[src/rtl/ram_fifo_ctrl.sv]
// Circular FIFO controller over a dual-port RAM: owns the pointers, occupancy,
// status flags and the read-latency valid pipeline so clients never see RAM addresses.
module ram_fifo_ctrl #(
  parameter int DATA_WIDTH   = 16,
  parameter int ADDR_WIDTH   = 12,
  parameter int RD_LATENCY   = 0,
  parameter int AFULL_THRESH = 4064
) (
  input  logic                  clock,
  input  logic                  reset,
  input  logic                  clear,
  input  logic                  wr_req,
  input  logic [DATA_WIDTH-1:0] wr_data,
  input  logic                  rd_req,
  output logic [DATA_WIDTH-1:0] rd_data,
  output logic                  rd_valid,
  output logic                  full,
  output logic                  empty,
  output logic                  almost_full,
  output logic [ADDR_WIDTH:0]   used_words,
  output logic                  overflow,
  output logic                  underflow,
  output logic [DATA_WIDTH-1:0] ram_data,
  output logic [ADDR_WIDTH-1:0] ram_wraddress,
  output logic [ADDR_WIDTH-1:0] ram_rdaddress,
  output logic                  ram_wren,
  input  logic [DATA_WIDTH-1:0] ram_q
);

  localparam logic [ADDR_WIDTH:0]   DEPTH_C  = {1'b1, {ADDR_WIDTH{1'b0}}};
  localparam logic [ADDR_WIDTH:0]   AFULL_C  = (ADDR_WIDTH+1)'(AFULL_THRESH);
  localparam logic [ADDR_WIDTH:0]   CNT_ONE  = (ADDR_WIDTH+1)'(1);
  localparam logic [ADDR_WIDTH-1:0] PTR_ONE  = ADDR_WIDTH'(1);

  logic                  flush_s;
  logic                  wr_acc_s;
  logic                  rd_acc_s;
  logic                  cap_s;
  logic [RD_LATENCY:0]   vld_next_s;
  logic [ADDR_WIDTH:0]   used_next_s;

  logic [ADDR_WIDTH-1:0] wr_ptr_r;
  logic [ADDR_WIDTH-1:0] rd_ptr_r;
  logic [ADDR_WIDTH:0]   used_r;
  logic                  full_r;
  logic                  empty_r;
  logic                  afull_r;
  logic                  ovf_r;
  logic                  unf_r;
  logic [RD_LATENCY:0]   vld_r;
  logic [DATA_WIDTH-1:0] rd_data_r;

  // Request acceptance and next-state occupancy; a flush blocks both ports.
  always_comb begin
    flush_s  = reset | clear;
    wr_acc_s = wr_req & ~full_r & ~flush_s;
    rd_acc_s = rd_req & ~empty_r & ~flush_s;
    case ({wr_acc_s, rd_acc_s})
      2'b10:   used_next_s = used_r + CNT_ONE;
      2'b01:   used_next_s = used_r - CNT_ONE;
      default: used_next_s = used_r;
    endcase
  end

  // Capture strobe is the valid bit one stage before it reaches rd_valid.
  generate
    if (RD_LATENCY == 0) begin : g_lat0
      assign cap_s      = rd_acc_s;
      assign vld_next_s = rd_acc_s;
    end else begin : g_latn
      assign cap_s      = vld_r[RD_LATENCY-1];
      assign vld_next_s = {vld_r[RD_LATENCY-1:0], rd_acc_s};
    end
  endgenerate

  // Pointers, occupancy, flags and reject pulses.
  always_ff @(posedge clock) begin
    if (flush_s) begin
      wr_ptr_r <= {ADDR_WIDTH{1'b0}};
      rd_ptr_r <= {ADDR_WIDTH{1'b0}};
      used_r   <= {(ADDR_WIDTH+1){1'b0}};
      full_r   <= 1'b0;
      empty_r  <= 1'b1;
      afull_r  <= 1'b0;
      ovf_r    <= 1'b0;
      unf_r    <= 1'b0;
    end else begin
      if (wr_acc_s) wr_ptr_r <= wr_ptr_r + PTR_ONE;
      if (rd_acc_s) rd_ptr_r <= rd_ptr_r + PTR_ONE;
      used_r  <= used_next_s;
      full_r  <= (used_next_s == DEPTH_C);
      empty_r <= (used_next_s == {(ADDR_WIDTH+1){1'b0}});
      afull_r <= (used_next_s >= AFULL_C);
      ovf_r   <= wr_req & full_r;
      unf_r   <= rd_req & empty_r;
    end
  end

  // Read-valid pipeline and read-data capture; a flush discards reads in flight.
  always_ff @(posedge clock) begin
    if (flush_s) begin
      vld_r     <= {(RD_LATENCY+1){1'b0}};
      rd_data_r <= {DATA_WIDTH{1'b0}};
    end else begin
      vld_r <= vld_next_s;
      if (cap_s) rd_data_r <= ram_q;
    end
  end

  assign ram_wren      = wr_acc_s;
  assign ram_wraddress = wr_ptr_r;
  assign ram_data      = wr_data;
  assign ram_rdaddress = rd_ptr_r;
  assign rd_data       = rd_data_r;
  assign rd_valid      = vld_r[RD_LATENCY];
  assign full          = full_r;
  assign empty         = empty_r;
  assign almost_full   = afull_r;
  assign used_words    = used_r;
  assign overflow      = ovf_r;
  assign underflow     = unf_r;

endmodule

[config.mk]
export PLATFORM = ihp-sg13g2
export DESIGN_NAME = ram_fifo_ctrl
export DESIGN_NICKNAME = d
export VERILOG_FILES = /design/src/rtl/ram_fifo_ctrl.sv
export SDC_FILE = /design/constraint.sdc
export NUM_CORES = 1
export LEC_CHECK = 0
export BUFFER_PORTS_ARGS = -buffer_cell sg13g2_buf_2
export CORE_MARGIN = 25
export CORE_UTILIZATION = 46
export CTS_CLUSTER_DIAMETER = 200
export DETAILED_ROUTE_END_ITERATION = 10
export PLACE_DENSITY = 0.77
export SKIP_CTS_REPAIR_TIMING = 1
export SLEW_MARGIN = 5
export SYNTH_ARGS = -nofsm -noshare
export SYNTH_HDL_FRONTEND = slang
export SYNTH_SLANG_ARGS = --single-unit
[constraint.sdc]
create_clock -name clock -period 1.2 [get_ports clock]
set_input_delay 0.06 -clock clock [delete_from_list [all_inputs] [get_ports clock]]
set_output_delay 0.06 -clock clock [all_outputs]
set_load 0.1 [all_outputs]
==> out/qor.csv, run 1 <==
metric,value,unit
GRT Resource Usage Total,0.06468,
DRT Pass-1 Iters,4,
Root Driver,buf_4,
max_slew headroom,0.9080,
Port Buffer Count,80,
Max VDD drop,8.349,mV
total core area,11380,sq um
failing checks,"fanout limit, setup timing",
drt total wl,12850,um
dominant synthesized flop cell,dfrbpq_1,
kind of critical path,reg -> reg,
initial antenna violation count,0,
fin nets,584,
Initial Utilization,0.4743,
WL/cell,22.94,um
synthesized area per cell,17.03,sq um
nature of the critical path startpoint,flip-flop,
Yosys cell types,31,
Fin Clk Skew,0.004135,ns
Yosys top cell area share,0.5355,
post-route setup slack,-0.1904,ns
unrepaired setup endpoints after global routing,yes,
CTS tree,done,
Worst Path Max Fanout,4,
Synth area leader,dfrbpq_1,
YS warnings,1,
# rows,28,
RR Startpoint,used_words[0],
max-fanout violation count,1,
crit share post-route,1.159,
Hold Crit Start,reset,
Final Setup Violations,15,
final worst path period need,1.390,ns
clk slew on worst S/H paths,0.03,ns
vias per inst,5.118,
initial DRC count,238,
gpl congestion,0.5125,
I/O pins,113,
R2R Setup Slk,-0.19,ns
hpwl dp,9247,um
r2r endpoint,empty,
Hold Path Depth,4,
first-pass GRT wire length,17750,um
Hold EP,empty,
clock buffer depth,2,
final hold vios,0,
ANT cells,0,
Vias,2866,
Leak,266.7,nW
GR Overflow Total,0,
Num Clock Sinks,59,
# fillers,540,
CP Capture Type,flip-flop,
Tightest Hold Check Type,in -> reg,
WP data arrival,1.59,ns
fin. max-slew vios,0,
cells on worst reg2reg path,7,
worst-margin pin slew,0.2308,ns
outcome,"finished, violations left",
largest cells by area after synthesis,"dfrbpq_1 (54%), nand2_1 (6.3%), nor2_1 (5.9%), xor2_1 (5.9%), xnor2_1 (4.3%)",
DRC errors left,0,
Final Core Density,0.6995,
"commonest cells after routing, fill and taps aside","buf_2 (86), buf_1 (80), tiehi (59)",
"commonest non-fill, non-tap cell in the layout",buf_2,
Well Taps,0,
DIE AREA,25070,sq um
clock latency at the later pin of the worst-skew pair,0.33,ns
cts bufs inserted,17,
Netlist Area Pre-Place,5398,sq um
Max Clock Freq,719.2,MHz
synth-to-layout area growth,47.46,%
pre-CTS WS,-0.1439,ns
sequential fraction of the synthesis area,0.5355,
Antenna Violating Nets Remaining,0,
vias in the first global route,2743,
PwrDens,586.0,nW/um^2
Seq cells post-synth,59,
layout cell share with drive strength beyond 1,0.2732,
H-tree depth,4,
required time of the critical path,1.40,ns
post-synthesis cell count,317,
die width,158.3,um
Die H,158.3,um
Max Cap Violations,0,
largest net degree at the start of global routing,17,
[worst max path at each step]
stage	startpoint	to
floorplan	full	empty
global placement	used_words[5]	empty
detailed placement	used_words[3]	empty
CTS	used_words[3]	empty
global route	full	full
finish	used_words[0]	empty
[final cells by class]
class	count	area [sq um]	share of cell area
clock buffers	27	464.5	0.05835
clock inverters	5	27.22	0.003419
inverters	4	23.59	0.002963
multi-input cells	225	2361	0.2966
flip-flops and latches	59	2918	0.3665
tie cells	59	428.2	0.05380
repair buffers	181	1738	0.2184
[logic make-up (layout without fill, tap and decap cells)]
family / after synthesis / in the layout / synth area share
muxes: 2 / 2 / 0.006723
and+or+nand+nor: 152 / 152 / 0.2508
DFF: 59 / 59 / 0.5355
AOI/OAI and AO/OA: 33 / 33 / 0.05712
xor gates and xnor gates: 38 / 38 / 0.1022
other: 1 / 59 / 0.001345
buffers and inverters: 32 / 217 / 0.04639
[per-layer routing]
metal,wire (um),part of all wire,vias up,track usage
Metal1,-,-,1514,-
Metal2,7547,0.59,1268,0.1763
Metal3,4746,0.37,84,0.09239
Metal4,553,0.043,0,0
Metal5,0,0,-,0
[power breakdown]
| part | switching [mW] | total [mW] | internal (mW) |
|---|---|---|---|
| Combinational | 0.160 | 0.263 | 0.104 |
| Sequential | 0.00628 | 2.68 | 2.68 |
| Clock | 0.610 | 1.72 | 1.11 |
[flip-flops by register name, summed over array words and instances, names as in the netlist]
register / flops
ram_wraddress: 12
almost_full: 1
rd_valid: 1
used_words: 13
underflow: 1
overflow: 1
ram_rdaddress: 12
empty: 1
rd_data: 16
full: 1
[stage by stage]
stage | instance area, sq um | setup TNS (ns) | hold slack (ns) | cells | total power, mW
5_1_grt | 7960 | -2.629 | 0.03836 | 560 | 4.830
3_5_place_dp | 6848 | -0.8143 | 0.1204 | 493 | 2.916
3_3_place_gp | 6848 | -0.3542 | 0.1204 | 493 | 2.913
6_report | 7960 | -1.211 | 0.05962 | 560 | 4.664
2_1_floorplan | 5862 | -2.482 | 0.1505 | 375 | 2.954
4_1_cts | 7339 | -1.039 | -0.1184 | 525 | 4.643
[synthesized netlist by cell type (3+ instances only)]
library cell,n
and4_1,6
buf_1,25
nand4_1,9
xor2_1,22
and3_1,7
inv_1,4
a22oi_1,3
xnor2_1,16
nand3b_1,3
nand2_1,47
nor3_2,3
dfrbpq_1,59
nor2_1,44
nor4_1,4
o21ai_1,9
nor3_1,3
a21oi_1,20
nand3_1,11
and2_1,6
[critical path, stage by stage (launching register included)]
cell and delay (ns):
dfrbpq_2 0.20, and4_2 0.22, nand3_1 0.19, nor4_2 0.14, o21ai_1 0.11, xor2_1 0.13
nand4_1 0.17, o21ai_1 0.11
Power figures use the tool's default switching activity.
==> run 2: changes to the inputs <==
--- a/config.mk
+++ b/config.mk
@@ -10,6 +10,7 @@
 export CORE_UTILIZATION = 46
 export CTS_CLUSTER_DIAMETER = 200
 export DETAILED_ROUTE_END_ITERATION = 10
+export MAX_ROUTING_LAYER = Metal4
 export PLACE_DENSITY = 0.77
 export SKIP_CTS_REPAIR_TIMING = 1
 export SLEW_MARGIN = 5
==> out/qor.csv, run 2 (synthesis results as in run 1) <==
metric,value,unit,change
Fin Clk Skew,0.003276,ns,-0.0008587 ns
Antenna Violating Nets Remaining,0,,unchanged
sequential power share,0.574,,about the same
crit share post-route,1.137,,-0.02145
initial antenna violation count,0,,unchanged
Max Cap Violations,0,,unchanged
Final Core Density,0.6967,,-0.002711
Final Instance Area,7929,sq um,-0.39%
clk slew on worst S/H paths,0.03,ns,about the same
fin. max-slew vios,0,,unchanged
Well Taps,0,,unchanged
Net Sw Frac,0.1678,,+0.001504
Max Clock Freq,732.8,MHz,+1.9%
drt total wl,12620,um,-1.8%
routed length on Metal3,4665,um,-1.7%
failing checks,"fanout limit, setup timing",,
cts bufs inserted,17,,unchanged
unrepaired setup endpoints after global routing,yes,,
Leak,266.5,nW,about the same
Min Hold Slack,0.04796,ns,-0.01165 ns
Detail Route Metal4 WL,344,um,-38%
"commonest non-fill, non-tap cell in the layout",buf_2,,
nature of the critical path startpoint,flip-flop,,
multi-input logic area,2368,sq um,+0.31%
Logic pwr share,0.056,,about the same
clock buffer depth,2,,unchanged
max-fanout violation count,1,,unchanged
hpwl dp,9247,um,unchanged
required time of the critical path,1.40,ns,about the same
die width,158.3,um,unchanged
first-pass GRT wire length,17780,um,+0.16%
P_sw,0.7841,mW,+1.1%
DRT Pass-1 Iters,4,,unchanged
ANT cells,0,,unchanged
initial DRC count,196,,-18%
gpl congestion,0.6336,,+24%
Max VDD drop,8.471,mV,+1.5%
final worst path period need,1.365,ns,-0.02574 ns
DRT Metal2 WL,7605,um,+0.77%
P_int,3.889,mW,about the same
Die H,158.3,um,unchanged
clock latency at the later pin of the worst-skew pair,0.33,ns,about the same
max reg flops,16,,unchanged
Num Clock Sinks,59,,unchanged
synth-to-layout area growth,46.89,%,
largest net degree at the start of global routing,17,,unchanged
kind of critical path,reg -> reg,,
I/O pins,113,,unchanged
Root Driver,buf_4,,
Tightest Hold Check Type,in -> reg,,
Initial Utilization,0.4743,,unchanged
GRT Resource Usage Total,0.08959,,+0.02491
worst-margin pin slew,0.2296,ns,-0.001139 ns
Vias,2815,,-1.8%
max_slew headroom,0.9084,,about the same
fin nets,584,,unchanged
outcome,"finished, violations left",,
H-tree depth,4,,unchanged
WP data arrival,1.57,ns,-0.02 ns
vias in the first global route,2760,,+0.62%
DRC errors left,0,,unchanged
Placed Area,6848,sq um,unchanged
Port Buffer Count,80,,unchanged
total core area,11380,sq um,unchanged
Worst Path Max Fanout,6,,+2
Setup Total Neg Slack,-0.9046,ns,+0.3061 ns
"commonest cells after routing, fill and taps aside","buf_2 (88), buf_1 (80), tiehi (59)",,
vias per inst,5.027,,-1.8%
pre-CTS WS,-0.1439,ns,unchanged
WL/cell,22.53,um,-1.8%
PwrDens,589.4,nW/um^2,+0.58%
# fillers,544,,+0.74%
final hold vios,0,,unchanged
Final Setup Violations,15,,unchanged
DIE AREA,25070,sq um,unchanged
R2R Setup Slk,-0.16,ns,+0.03 ns
Clk pwr share,0.370,,+0.002
# rows,28,,unchanged
layout cell share with drive strength beyond 1,0.2768,,+0.003571
Sequential Area,2918,sq um,unchanged
CP Capture Type,flip-flop,,
GR Overflow Total,0,,unchanged
CTS tree,done,,
post-route setup slack,-0.1647,ns,+0.02574 ns
-- run 2: stage by stage --
stage | instances | power (mW)
2_1_floorplan | 375 | 2.954
3_3_place_gp | 493 | 2.913
3_5_place_dp | 493 | 2.916
4_1_cts | 525 | 4.643
5_1_grt | 560 | 4.833
6_report | 560 | 4.673
-- run 2: cell type report --
| class | instances | share of cell area |
|---|---|---|
| sequential | 59 | 0.3680 |
| multi-input combinational | 225 | 0.2986 |
| timing repair buffer | 181 | 0.2144 |
| clock buffer | 27 | 0.05858 |
| tie | 59 | 0.05400 |
| clock inverter | 5 | 0.003432 |
| inverter | 4 | 0.002975 |
-- run 2: worst paths after layout --
kind | startpoint | to | cells past startpoint
worst min-delay path | reset | empty | 4
worst min register to register | rd_data[10] | rd_data[10] | 2
worst max-delay path | full | empty | 9
worst max register to register | full | empty | 9
-- run 2: critical path, cell delays in order (launching register included) --
cell,delay [ns]
dfrbpq_2,0.19
nand2b_2,0.09
buf_2,0.08
nand3_1,0.09
buf_4,0.12
nor4_2,0.16
o21ai_1,0.12
xor2_1,0.12
nand4_1,0.17
o21ai_1,0.11
-- run 2: per-layer routing --
layer | global-route usage | vias up | part of all wire
Metal3 | 0.09239 | 65 | 0.37
Metal2 | 0.1756 | 1233 | 0.60
Metal5 | - | - | 0
Metal1 | - | 1517 | -
Metal4 | 0 | 0 | 0.027
-- run 2: power by group through the flow --
stage	Sequential [mW]	Combinational, mW	Clock (mW)
after floorplan	2.76	0.198	0
after global placement	2.71	0.204	0
after detailed placement	2.71	0.206	0
after CTS	2.68	0.207	1.75
after global routing	2.68	0.285	1.87
final	2.68	0.263	1.73
